`src/rtl/sd_adc_pkg.sv`:
```
// Shared audio-path definitions for the delta-sigma ADC front end.
// Holds the sample width, the excess-128 mid-scale code, the default decimation
// window and the sample type that the capture and playback sides agree on.
package sd_adc_pkg;

  // MSB index of an audio sample; the audio path is fixed at 8 bits.
  localparam int unsigned MSBI = 7;

  // Excess-128 zero: the code for 50% ones density.
  localparam logic [MSBI:0] MIDSCALE = 8'h80;

  // Default window length is 2**DECIM_LOG2_DEF modulator clocks.
  localparam int unsigned DECIM_LOG2_DEF = 10;

  // Legal window exponents.
  localparam int unsigned DECIM_LOG2_MIN = 8;
  localparam int unsigned DECIM_LOG2_MAX = 16;

  typedef logic [MSBI:0] sample_t;

endpackage

```
`src/rtl/sd_adc_if.sv`:
```
// Sample handshake between the delta-sigma ADC and the audio path.
//   sample_o  : decimated sample, excess-128 (producer -> consumer)
//   valid_o   : sample_o holds an unconsumed sample (producer -> consumer)
//   ready_i   : consumer takes the sample when valid_o && ready_i
//   overrun_o : sticky flag, an unconsumed sample was overwritten
//   clr_ovr_i : consumer request to clear overrun_o
// Signal names keep the producer's point of view so they read the same on both
// sides of the link.
interface sd_adc_if;
  import sd_adc_pkg::*;

  sample_t sample_o;
  logic    valid_o;
  logic    ready_i;
  logic    overrun_o;
  logic    clr_ovr_i;

  // ADC side.
  modport master (
    output sample_o,
    output valid_o,
    output overrun_o,
    input  ready_i,
    input  clr_ovr_i
  );

  // Audio-path side.
  modport slave (
    input  sample_o,
    input  valid_o,
    input  overrun_o,
    output ready_i,
    output clr_ovr_i
  );

endinterface

```
`src/rtl/sd_adc_decim.sv`:
```
// Boxcar decimator for the delta-sigma ADC.
// Counts ones of the resynchronised modulator bit over 2**DECIM_LOG2 cycles,
// saturates the count so a full window of ones maps to all-ones, and keeps the
// top MSBI+1 bits as the sample. The first window after reset is discarded
// while the analogue loop settles.
// Ports:
//   clk_i      : modulator / system clock
//   rst_i      : synchronous active-high reset
//   bit_i      : modulator bit (the feedback bit) for the current cycle
//   win_done_o : one-cycle strobe, sample_o holds a fresh window result
//   sample_o   : last window result (excess 2**MSBI)
module sd_adc_decim
  import sd_adc_pkg::*;
#(
  parameter int unsigned DECIM_LOG2 = DECIM_LOG2_DEF
) (
  input  logic    clk_i,
  input  logic    rst_i,
  input  logic    bit_i,
  output logic    win_done_o,
  output sample_t sample_o
);

  logic [DECIM_LOG2-1:0] wc_q, wc_d;
  // One extra bit so a full window of ones (2**DECIM_LOG2) is representable.
  logic [DECIM_LOG2:0]   acc_q, acc_d;
  logic                  warm_q, warm_d;
  logic                  done_q, done_d;
  sample_t               res_q, res_d;

  logic [DECIM_LOG2:0]   cnt;
  logic [DECIM_LOG2-1:0] sat;
  logic                  eow;

  always_comb begin
    // Final count includes this cycle's bit so the window sees exactly
    // 2**DECIM_LOG2 bits and the restart at zero loses nothing.
    cnt    = acc_q + {{DECIM_LOG2{1'b0}}, bit_i};
    eow    = &wc_q;
    sat    = cnt[DECIM_LOG2] ? '1 : cnt[DECIM_LOG2-1:0];

    wc_d   = wc_q + DECIM_LOG2'(1);
    acc_d  = eow ? '0 : cnt;
    warm_d = eow ? 1'b0 : warm_q;
    done_d = eow & ~warm_q;
    res_d  = (eow & ~warm_q) ? sat[DECIM_LOG2-1 -: MSBI+1] : res_q;
  end

  always_ff @(posedge clk_i) begin
    if (rst_i) begin
      wc_q   <= '0;
      acc_q  <= '0;
      warm_q <= 1'b1;
      done_q <= 1'b0;
      res_q  <= MIDSCALE;
    end else begin
      wc_q   <= wc_d;
      acc_q  <= acc_d;
      warm_q <= warm_d;
      done_q <= done_d;
      res_q  <= res_d;
    end
  end

  assign win_done_o = done_q;
  assign sample_o   = res_q;

endmodule

```
`src/rtl/sd_adc.sv`:
```
// First-order delta-sigma ADC front end.
// An external comparator (input vs RC-integrated feedback) drives cmp_i. The
// bit is resynchronised through two flops; the second flop is the feedback bit
// returned on fb_o and also the modulator bit fed to the decimator. Decimated
// samples are offered to the audio path over a valid/ready handshake with a
// sticky overrun flag.
// Ports:
//   clk_i : system and modulator clock
//   rst_i : synchronous active-high reset
//   cmp_i : asynchronous comparator output, 1 = input above feedback
//   fb_o  : registered feedback bit to the RC integrator
//   aud   : sample handshake (sample_o, valid_o, ready_i, overrun_o, clr_ovr_i)
module sd_adc
  import sd_adc_pkg::*;
#(
  parameter int unsigned DECIM_LOG2 = DECIM_LOG2_DEF
) (
  input  logic     clk_i,
  input  logic     rst_i,
  input  logic     cmp_i,
  output logic     fb_o,
  sd_adc_if.master aud
);

  if (DECIM_LOG2 < DECIM_LOG2_MIN || DECIM_LOG2 > DECIM_LOG2_MAX) begin : g_bad_decim
    $error("sd_adc: DECIM_LOG2 must be in 8..16");
  end

  logic    s1_q, s1_d;
  logic    s2_q, s2_d;
  sample_t sample_q, sample_d;
  logic    valid_q, valid_d;
  logic    ovr_q, ovr_d;

  logic    win_done;
  sample_t win_sample;
  logic    ovr_set;

  sd_adc_decim #(
    .DECIM_LOG2 (DECIM_LOG2)
  ) u_decim (
    .clk_i      (clk_i),
    .rst_i      (rst_i),
    .bit_i      (s2_q),
    .win_done_o (win_done),
    .sample_o   (win_sample)
  );

  always_comb begin
    s1_d     = cmp_i;
    s2_d     = s1_q;

    sample_d = win_done ? win_sample : sample_q;

    // A publish keeps valid high whether or not the old sample is taken this
    // cycle; otherwise a consume drops it.
    valid_d  = win_done | (valid_q & ~aud.ready_i);

    // Overrun only when the old sample is still unconsumed as the new one lands.
    ovr_set  = win_done & valid_q & ~aud.ready_i;
    ovr_d    = ovr_set | (ovr_q & ~aud.clr_ovr_i);
  end

  always_ff @(posedge clk_i) begin
    if (rst_i) begin
      s1_q     <= 1'b0;
      s2_q     <= 1'b0;
      sample_q <= MIDSCALE;
      valid_q  <= 1'b0;
      ovr_q    <= 1'b0;
    end else begin
      s1_q     <= s1_d;
      s2_q     <= s2_d;
      sample_q <= sample_d;
      valid_q  <= valid_d;
      ovr_q    <= ovr_d;
    end
  end

  assign fb_o          = s2_q;
  assign aud.sample_o  = sample_q;
  assign aud.valid_o   = valid_q;
  assign aud.overrun_o = ovr_q;

endmodule

```
`src/flat_wrapper.sv`:
```
// flat-port wrapper written by rule: the top's interface ports become plain ports
module sd_adc_flat import sd_adc_pkg::*;
#(
  parameter int unsigned DECIM_LOG2 = DECIM_LOG2_DEF
)
  (clk_i, rst_i, cmp_i, fb_o, aud_sample_o, aud_valid_o, aud_overrun_o, aud_ready_i, aud_clr_ovr_i);
  sd_adc_if aud_i ();
  input  logic clk_i;
  input  logic rst_i;
  input  logic cmp_i;
  output logic fb_o;
  output wire logic [$bits(aud_i.sample_o)-1:0] aud_sample_o;
  output wire logic [$bits(aud_i.valid_o)-1:0] aud_valid_o;
  output wire logic [$bits(aud_i.overrun_o)-1:0] aud_overrun_o;
  input wire logic [$bits(aud_i.ready_i)-1:0] aud_ready_i;
  input wire logic [$bits(aud_i.clr_ovr_i)-1:0] aud_clr_ovr_i;
  assign aud_sample_o = aud_i.sample_o;
  assign aud_valid_o = aud_i.valid_o;
  assign aud_overrun_o = aud_i.overrun_o;
  assign aud_i.ready_i = aud_ready_i;
  assign aud_i.clr_ovr_i = aud_clr_ovr_i;
  sd_adc #(.DECIM_LOG2(DECIM_LOG2)) u_core (.clk_i(clk_i), .rst_i(rst_i), .cmp_i(cmp_i), .fb_o(fb_o), .aud(aud_i));
endmodule
```
`config.mk`:
```
export PLATFORM = asap7
export DESIGN_NAME = sd_adc_flat
export DESIGN_NICKNAME = d
export VERILOG_FILES = /design/src/rtl/sd_adc_pkg.sv /design/src/rtl/sd_adc_if.sv /design/src/rtl/sd_adc_decim.sv /design/src/rtl/sd_adc.sv /design/src/flat_wrapper.sv
export SDC_FILE = /design/constraint.sdc
export NUM_CORES = 1
export LEC_CHECK = 0
export BUFFER_PORTS_ARGS = -buffer_cell BUFx3_ASAP7_75t_R
export CAP_MARGIN = 10
export CORE_ASPECT_RATIO = 0.9
export CORE_MARGIN = 0.5
export CORE_UTILIZATION = 63
export CORNER = TC
export CTS_CLUSTER_SIZE = 8
export DETAILED_ROUTE_END_ITERATION = 8
export PLACE_DENSITY = 0.9
export SYNTH_ARGS = -nofsm -noshare
export SYNTH_HDL_FRONTEND = slang
export SYNTH_SLANG_ARGS = --single-unit
```
`constraint.sdc`:
```
# times in ps, capacitances in fF
create_clock -name clk_i -period 589 [get_ports clk_i]
set_input_delay 117.8 -clock clk_i [delete_from_list [all_inputs] [get_ports clk_i]]
set_output_delay 117.8 -clock clk_i [all_outputs]
set_load 1 [all_outputs]
```
### Word-level counts from Yosys, hierarchy flattened

Index checks and enable logic that the tools add are counted.

| word-level totals | value |
|---|---|
| register bits after elaboration | 43 |
| output and inout bits | 11 |
| bits of input ports | 5 |
| logic and storage cells | 25 |

| operators by class | value |
|---|---|
| bitwise gates (word level) | 10 |
| add/sub/neg operators | 2 |
| reduce and logical (&&, ||, !) cells | 2 |
| muxes and demuxes | 1 |

Operators with widths:

| cell | count |
|---|---|
| $add 11x1->11 | 1 |
| $add 10x1->10 const B | 1 |
| $mux 10 | 1 |
| $reduce_and 10->1 | 1 |
| $and 1x1->1 | 5 |
| $not 1->1 | 3 |
| $or 1x1->1 | 2 |
| $reduce_or 2->1 | 1 |

### Depth between registers and ports, before layout

Gate-level depths: netlist of run 1.

| logic depth | value |
|---|---|
| depth after elaboration | 3 |
| mapped depth | 6 |
| depth with buffers taken out | 5 |

### By module

Synthesis of run 1 repeated with hierarchy kept, for this count alone.

| unflattened totals | value |
|---|---|
| cells, all modules | 202 |
| area total of the unflattened synthesis | 27.862 um2 |

By module, submodules not included:

| module | area an instance (um2) | instances | sequential area each (um2) | cells each |
|---|---|---|---|---|
| sd_adc_decim | 20.456 | 1 | 9.040 | 143 |
| sd_adc | 7.407 | 1 | 3.499 | 59 |

### Least setup slack after synthesis of run 1

Ideal clock, no wire load.

| timing path | value |
|---|---|
| path kind | reg-to-reg |
| from | register u_core.s2_q, in the netlist u_core.fb_o |
| to | register u_core.u_decim.res_q[6], in the netlist u_core.u_decim.sample_o[6] |
| buffers on the path | 1 |
| library setup time | 6.8 ps |
| cell stages (with the launch flop) | 7 |
| slack | 307.6 ps |
| period minus slack after synthesis | 281.4 ps |
| required time | 582.2 ps |
| arrival time | 274.6 ps |
| path through | DFFHQNx1 > OR4x1 > BUFx3 > OR4x1 > OR3x2 > OA21x2 > OA211x2 |

| on the way | value |
|---|---|
| cells in the longest elaborated chain, start to end | 2 |

RTL lines:

| what | RTL line | RTL |
|---|---|---|
| start: declaration | sd_adc.sv:30 | `logic s2_q, s2_d;` |
| start signal: assignment | sd_adc.sv:67 | `s2_q <= 1'b0;` |
| start signal: assignment | sd_adc.sv:73 | `s2_q <= s2_d;` |
| $add 11x1->11 | sd_adc_decim.sv:38 | `cnt = acc_q + {{DECIM_LOG2{1'b0}}, bit_i};` |
| $mux 10 | sd_adc_decim.sv:40 | `sat = cnt[DECIM_LOG2] ? '1 : cnt[DECIM_LOG2-1:0];` |
| end signal: assignment | sd_adc_decim.sv:61 | `res_q <= res_d;` |
| end: declaration | sd_adc_decim.sv:29 | `sample_t res_q, res_d;` |

Every way passes these cells.
A chain may end at the register's enable or synchronous reset.

### Worst setup path in the final report of run 1

| timing path | value |
|---|---|
| from | register u_core.u_decim.wc_q[0] |
| to | register u_core.u_decim.res_q[6], in the netlist u_core.u_decim.sample_o[6] |

| on the way | value |
|---|---|
| cells in the longest elaborated chain, start to end | 2 |

RTL lines:

| what | RTL line | RTL |
|---|---|---|
| start: declaration | sd_adc_decim.sv:24 | `logic [DECIM_LOG2-1:0] wc_q, wc_d;` |
| start signal: assignment | sd_adc_decim.sv:57 | `wc_q <= wc_d;` |
| $reduce_and 10->1 | sd_adc_decim.sv:39 | `eow = &wc_q;` |
| $and 1x1->1 | sd_adc_decim.sv:46 | `res_d = (eow & ~warm_q) ? sat[DECIM_LOG2-1 -: MSBI+1] : res_q;` |

Every way passes these cells.

==> results of run 1 <==
[flip-flops by register name, summed over array words and instances, names as in the netlist]
register and flops:
u_core.u_decim.win_done_o 1, u_core.u_decim.warm_q 1, u_core.u_decim.acc_q 11, u_core.s1_q 1
u_core.u_decim.wc_q 10, u_core.aud.overrun_o 1, u_core.aud.sample_o 8, u_core.u_decim.sample_o 8
u_core.aud.valid_o 1, u_core.fb_o 1
[cells in the mapped netlist]
| cell | n |
|---|---|
| NAND2x1 | 14 |
| DFFHQNx1 | 43 |
| OR3x2 | 1 |
| OR2x2 | 3 |
| OA21x2 | 7 |
| BUFx2 | 4 |
| BUFx3 | 1 |
| OR3x1 | 7 |
| INVx1 | 18 |
| OR5x1 | 2 |
| OR4x1 | 4 |
| XNOR2x2 | 3 |
| OAI21x1 | 7 |
| NOR3x1 | 2 |
| NAND2x2 | 1 |
| OA211x2 | 8 |
| XOR2x2 | 7 |
| OR4x2 | 1 |
| AND2x2 | 16 |
| AND3x1 | 7 |
| AOI221x1 | 6 |
| BUFx6f | 1 |
| AO21x1 | 1 |
| NOR2x1 | 13 |
[path summary, 6_finish.rpt]
check	from	to	slack (ps)	cells past startpoint
max	u_core.u_decim.wc_q[0]	u_core.u_decim.sample_o[6]	281	5
min	u_core.s1_q	u_core.fb_o	49	1
max reg2reg	u_core.u_decim.wc_q[0]	u_core.u_decim.sample_o[6]	281	5
min reg2reg	u_core.s1_q	u_core.fb_o	49	1
[layout by cell type, fill, tap and decap left out, types with 2 or more instances in the layout]
cell type and instances:
NAND2x1 14, XOR2x2 7, XNOR2x2 3, NOR2x1 13, AND2x2 16, INVx1 18, OR2x2 3, OA21x2 7
BUFx2 5, BUFx3 15, OR4x1 4, DFFHQNx1 43, AOI221x1 6, OA211x2 8, AND3x1 7, OR3x1 7
OR5x1 2, OAI21x1 7, NOR3x1 2
[power by group]
part           internal [mW]  switching, mW  leakage, nW  total (mW)
clock                 0.0118         0.0307        0.699      0.0424
combinational        0.00220        0.00214         16.8     0.00435
sequential            0.0865        0.00108         9.42      0.0876
[cell type report]
class                   instances  area share, %
inverters                      18           2.76
flip-flops and latches         43           43.9
repair buffers                 15           4.60
clock inverters                 3           1.02
clock buffers                   5           1.28
well taps                      44           4.50
multi-input cells             110           41.9
[logic make-up (layout without fill, tap and decap cells)]
family                 Yosys count  in the layout  synth area share (%)
buffers and inverters           24             41                  5.08
flip-flops                      43             43                  48.6
AO/OA/AOI/OAI                   29             29                  14.6
AND/OR/NAND/NOR                 71             71                  25.5
XOR/XNOR                        10             10                  6.21
[worst reg2reg max path: stages, from the launching register on]
cell,delay (ps)
DFFHQNx1,76
OR5x1,64
OR4x2,64
OR2x2,48
NAND2x1,19
OA211x2,28
[per-stage QoR]
stage               setup slack [ps]  instance area [um2]
finish                           281                 28.5
global route                     273                 28.5
CTS                              282                 28.5
detailed placement               286                 27.9
global placement                 294                 27.9
floorplan                        308                 25.8
[routing by layer]
layer	vias up	track usage (%)
M1	620	-
M2	777	18.8
M3	45	17.7
M4	10	3.74
M5	0	3.27
M6	0	0
M7	-	0
==> summary.md, run 1 <==
| Metric | Value |
|---|---|
| Tcrit/Tclk final | between 50% and 60% |
| Post-synth cell types | 24 |
| # fillers | about 200 |
| Hold_ws | about 49 ps |
| Residual DRC count | 0 |
| Final setup fails | 0 |
| GRT Util Overall | 8.89% |
| Cts hold-fix bufs | 0 |
| Antenna Cells | 0 |
| Arr. time, crit path | between 300 and 400 ps |
| Largest net degree at the start of global routing | 23 |
| Post-Synthesis Cell Area | 25.8 um2 |
| M2 WL | approximately 140 um |
| Core Rows | 22 |
| Root buf cell | BUFx2 |
| Iter 0 DRT Violations | 7 |
| Slowest CP cell | DFFHQNx1 |
| Top cell type's share of synthesized area | 48.6% |
| Max stage delay on crit path | 76 ps |
| CP max FO | 12 |
| Number of H-tree levels | 2 |
| FMAX | roughly 3.2 GHz |
| Nature of the critical path startpoint | flip-flop |
| Die height | slightly above 7 um |
| Leading area contributor after synthesis | DFFHQNx1 |
| Syn avg cell area | 0.146 um2 |
| CTS sink cnt | 43 |
| Share of cells above drive strength 1 | between 30% and 40% |
| I/O pin count | 16 |
| First-pass GRT wire length | about 600 um |
| Die Wd | slightly below 8 um |
| Setup Skew | between 6 and 7 ps |
| WL M4 | roughly 24 um |
| Total number of vias | between 1000 and 1500 |
| Routability Congestion | roughly 0.50 |
| CP delay by family, top | simple AND/OR/NAND/NOR gates |
| Max Cap Violations | 0 |
| Seq/Total Area, Yosys | 48.6% |
| Multi-input gate area | between 10 and 15 um2 |
| Final-report max-slew violation count | 0 |
| Synthesis-stage register bit count | 43 |
| Num CTS Buffers | 5 |
| Dpl cells | between 200 and 250 |
| Hold Violations, Final | 0 |
| ANT nets after route | 0 |
| Max IR drop VDD | 1710 uV |
| Detail Placement HPWL | about 260 um |
| Routed wire length | 345 um |
| Clock buffer depth | 2 |
| Vias per inst | just over 6 |
| Tmin final | roughly 300 ps |
| Finished Layout Cells | between 200 and 250 |
| Vias in the first global route | roughly 1400 |
| Critical path class | flip-flop to flip-flop |
| DR WL M3 | 174 um |
| Starting Density | approximately 65% |
| Detailed Routing Iterations Pass 1 | 2 |
| Hold crit path type | flip-flop to flip-flop |
| Core Footprint | 39.8 um2 |
| Worst Setup End Kind | flip-flop |
| Worst Max-Slew Pin Slew | around 140 ps |
| WP data required | between 600 and 700 ps |
| FF+latch area | 12.5 um2 |
| Wire length per cell | ~1.4 um |
| Post-CTS Repair Setup Buffers | 0 |
| Nets | ~200 |
| Area grow syn2layout | 10.6% |
| Fin Setup TNS | 0 ps |
| TritonCTS clock tree | done |
| Cells after Synth | between 150 and 200 |
| Congestion Overflow GR | 0 |
| WP buf/inv | 0 |
| Final core utilization | 71.7% |
| Total die area | between 50 and 60 um2 |
| Status | finished, final reports clean |
| Syn_nets | 182 |
| Slew headroom | a little under three fifths |
| Area contributors post-synth | DFFHQNx1 (49%), AND2x2 (5.4%), AOI221x1 (4.7%), NAND2x1 (4.7%), NOR2x1 (4.4%) |
| Total of cells resized after clock tree synthesis | 0 |
| RSZ-0062 raised after global routing | no |
| Synth warnings | 1 |
| Number of port buffers | 15 |
| Highest Signal Layer | M5 |
| Leakage | between 20 and 30 nW |
| PwrDens | around 4700 nW/um2 |
| Crit path cell chain | OR5x1 > OR4x2 > OR2x2 > NAND2x1 > OA211x2 |
| Worst-Skew Late Latency | between 50 and 60 ps |
| Pwr Total | between 100 and 150 uW |
| Clk slew on worst S/H paths | 41 ps |
(Power assumes the default switching activity.)
==> inputs of run 2 (changes only) <==
--- a/config.mk
+++ b/config.mk
@@ -9,11 +9,11 @@
 export CAP_MARGIN = 10
 export CORE_ASPECT_RATIO = 0.9
 export CORE_MARGIN = 0.5
-export CORE_UTILIZATION = 63
+export CORE_UTILIZATION = 53
 export CORNER = TC
 export CTS_CLUSTER_SIZE = 8
 export DETAILED_ROUTE_END_ITERATION = 8
-export PLACE_DENSITY = 0.9
+export PLACE_DENSITY = 0.81
 export SYNTH_ARGS = -nofsm -noshare
 export SYNTH_HDL_FRONTEND = slang
 export SYNTH_SLANG_ARGS = --single-unit
==> constraint.sdc (replaced) <==
# times in ps, capacitances in fF
create_clock -name clk_i -period 250 [get_ports clk_i]
set_input_delay 50 -clock clk_i [delete_from_list [all_inputs] [get_ports clk_i]]
set_output_delay 50 -clock clk_i [all_outputs]
set_load 1 [all_outputs]
==> run 2 against run 1 <==
Total power rose by 150%. Setup slack got worse by 290 ps. Global-route usage shrank 1.2 points. Cell count up 12%. Sequential power rose by 130%. Worst hold slack lost 44 ps. Core utilization decreased by 5.2 points. Maximum frequency rose by 18%. Count of clock-buffer cells in the layout increased by 1. Sequential share of layout area shrank 4.1 points. The run now ends with negative setup slack unresolved. First-iteration DRC count rose by 140%.
==> summary.md, run 2 (same netlist as run 1, synthesis figures left out) <==
| Metric | Value |
|---|---|
| FF-to-FF End | u_core.u_decim.sample_o[2] (was u_core.u_decim.sample_o[6]) |
| Iter 0 DRT Violations | 17 (was 7) |
| Tmin final | 261 ps (was 308 ps) |
| Most common cell after layout, fill and taps aside | DFFHQNx1 (unchanged) |
| Flop pwr share | 62.0% (was 65.2%) |
| Slack of the critical path | -10.9 ps (was 281 ps) |
| Fin Setup TNS | -160 ps (was 0 ps) |
| Slew headroom | 64.0% (was 56.5%) |
| CTS sink cnt | 43 (unchanged) |
| Clk slew on worst S/H paths | 43 ps (was 41 ps) |
| Clock share of power | 33.5% (was 31.6%) |
| Status | finished, violations left (was finished, final reports clean) |
| R2R cell count | 5 (unchanged) |
| Largest net degree at the start of global routing | 16 (was 23) |
| Hold crit path type | input pin to flip-flop (was flip-flop to flip-flop) |
| R2r setup slk | -11 ps (was 281 ps) |
| Leakage | 33.3 nW (was 26.9 nW) |
| Total die area | 63.7 um2 (was 54.8 um2) |
| Switching share of power | 23.4% (was 25.2%) |
| Max Cap Violations | 0 (unchanged) |
| Top flop regs | u_core.u_decim.acc_q x11, u_core.u_decim.wc_q x10 (unchanged) |
| Final setup fails | 20 (was 0) |
| Hold Startpoint | cmp_i (was u_core.s1_q) |
| Die height | 7.62 um (was 7.07 um) |
| Routed wire length | 370 um (was 345 um) |
| Worst-Skew Late Latency | 57 ps (about the same) |
| Antenna Cells | 0 (unchanged) |
| Worst Setup End Kind | flip-flop (unchanged) |
| Hold Violations, Final | 0 (unchanged) |
| Total number of vias | 1578 (was 1452) |
| Number of flip-flops under the largest register name | 11 (unchanged) |
| Arr. time, crit path | 301 ps (was 353 ps) |
| # fillers | 231 (was 201) |
| Vias per inst | 5.93 (was 6.10) |
| Hold path cells | 2 (was 1) |
| GRT Util Overall | 7.64% (was 8.89%) |
| Detail Placement HPWL | 279 um (was 264 um) |
| Residual DRC count | 0 (unchanged) |
| Routability Congestion | 0.514 (was 0.498) |
| I/O pin count | 16 (unchanged) |
| PwrDens | 10500 nW/um2 (was 4710 nW/um2) |
| Wire length per cell | 1.39 um (was 1.45 um) |
| Tcrit/Tclk final | 104% (was 52.3%) |
| Critical path class | flip-flop to flip-flop (unchanged) |
| Number of port buffers | 15 (unchanged) |
| Combinational power share | 4.6% (was 3.2%) |
| Clock buffer depth | 2 (unchanged) |
| Core Footprint | 47.2 um2 (was 39.8 um2) |
| ANT nets after route | 0 (unchanged) |
| Detailed Routing Iterations Pass 1 | 2 (unchanged) |
| Number of H-tree levels | 2 (unchanged) |
| Failing checks | negative setup slack |
| WHS Endpoint | u_core.s1_q (was u_core.fb_o) |
| Pint | 253 uW (was 100 uW) |
| Reg with most FFs | u_core.u_decim.acc_q (unchanged) |
| Share of cells above drive strength 1 | 44.5% (was 36.1%) |
| TritonCTS clock tree | done (unchanged) |
| Congestion Overflow GR | 0 (unchanged) |
| Root buf cell | BUFx2 (unchanged) |
| Core Rows | 24 (was 22) |
| Num CTS Buffers | 5 (unchanged) |
| Hold_ws | 4.97 ps (was 49.4 ps) |
| Nature of the critical path startpoint | flip-flop (unchanged) |
| CP max FO | 5 (was 12) |
| Final-report max-slew violation count | 0 (unchanged) |
| First-pass GRT wire length | 599 um (was 595 um) |
| FMAX | 3.83 GHz (was 3.25 GHz) |
| Area grow syn2layout | 21.9% (was 10.6%) |
| P_sw | 77.5 uW (was 33.9 uW) |
| Nets | 222 (was 198) |
| WP data required | 290 ps (was 634 ps) |
| Die Wd | 8.36 um (was 7.75 um) |
| RSZ-0062 raised after global routing | yes (was no) |
| Starting Density | 54.6% (was 64.9%) |
| Most frequent cells in the layout | DFFHQNx1 (43), BUFx3 (35), INVx1 (18) (was DFFHQNx1 (43), INVx1 (18), AND2x2 (16)) |
| Worst Max-Slew Pin Slew | 115 ps (was 139 ps) |
| Setup Skew | 6.61 ps (was 6.31 ps) |
| Max IR drop VDD | 2640 uV (was 1710 uV) |
| Worst flop-to-flop path startpoint | u_core.u_decim.wc_q[4] (was u_core.u_decim.wc_q[0]) |
| Vias in the first global route | 1436 (was 1408) |
## run 2: stage by stage
stage	util (%)	cell area [um2]	total power, mW	std cells	setup slack (ps)
floorplan	-	25.9	0.224	177	-25.6
global route	66.6	31.4	0.338	266	-17.4
CTS	66.0	31.2	0.331	265	-11.9
global placement	63.6	30.1	0.229	255	-4.57
finish	66.6	31.4	0.331	266	-10.9
detailed placement	63.6	30.1	0.229	255	-7.11
## run 2: final cells by class
cell class	count	area, um2	area share [%]
inverter	18	0.787	2.50
clock buffer	6	0.569	1.81
multi-input combinational	110	12.2	38.9
timing repair buffer	39	3.76	12.0
clock inverter	2	0.175	0.556
sequential	43	12.5	39.9
tap	48	1.40	4.45
## run 2: critical path, stage by stage (launching register included)
cell and delay (ps):
DFFHQNx1 60, OR5x1 53, OR4x2 58, OR2x6 35, BUFx6f 21, AOI221x1 16
## run 2: how the worst max path moves through the flow
| stage | startpoint | end | slack [ps] | depth (start not counted) |
|---|---|---|---|---|
| 4_1_cts | u_core.u_decim.wc_q[0] | u_core.u_decim.wc_q[9] | -12 | 6 |
| 2_1_floorplan | u_core.fb_o | u_core.u_decim.sample_o[6] | -26 | 6 |
| 6_report | u_core.u_decim.wc_q[4] | u_core.u_decim.sample_o[2] | -11 | 5 |
| 3_5_place_dp | u_core.u_decim.wc_q[4] | u_core.u_decim.wc_q[9] | -7 | 6 |
| 5_1_grt | u_core.u_decim.wc_q[4] | u_core.u_decim.sample_o[2] | -17 | 5 |
| 3_3_place_gp | u_core.u_decim.wc_q[4] | u_core.u_decim.wc_q[9] | -5 | 6 |
## run 2: layer usage
layer | GRT usage [%] | wire, um | part of all wire [%] | vias up
M1 | - | - | - | 668
M6 | 0 | 0 | 0 | 0
M7 | 0 | 0 | 0 | -
M4 | 2.92 | 24 | 6.5 | 5
M5 | 2.06 | 4 | 1.1 | 0
M3 | 15.3 | 185 | 50 | 63
M2 | 16.9 | 156 | 42 | 842
## run 2: what timing repair did
item | 4_1_cts | 5_1_grt
endpoints found under the setup margin | 19 | 22
gates cloned | 1 | 0
gates resized for setup | 5 | 2
hold endpoints to repair | 0 | 0
hold buffers | 0 | 0
pin swaps | 4 | 2
setup buffers | 1 | 1
## run 2: power groups by stage
| stage | Sequential [mW] | Combinational, mW | Clock, mW |
|---|---|---|---|
| 2_1_floorplan | 0.215 | 0.00823 | 0 |
| 3_3_place_gp | 0.214 | 0.0147 | 0 |
| 3_5_place_dp | 0.214 | 0.0152 | 0 |
| 4_1_cts | 0.205 | 0.0152 | 0.111 |
| 5_1_grt | 0.205 | 0.0158 | 0.118 |
| 6_report | 0.205 | 0.0152 | 0.111 |
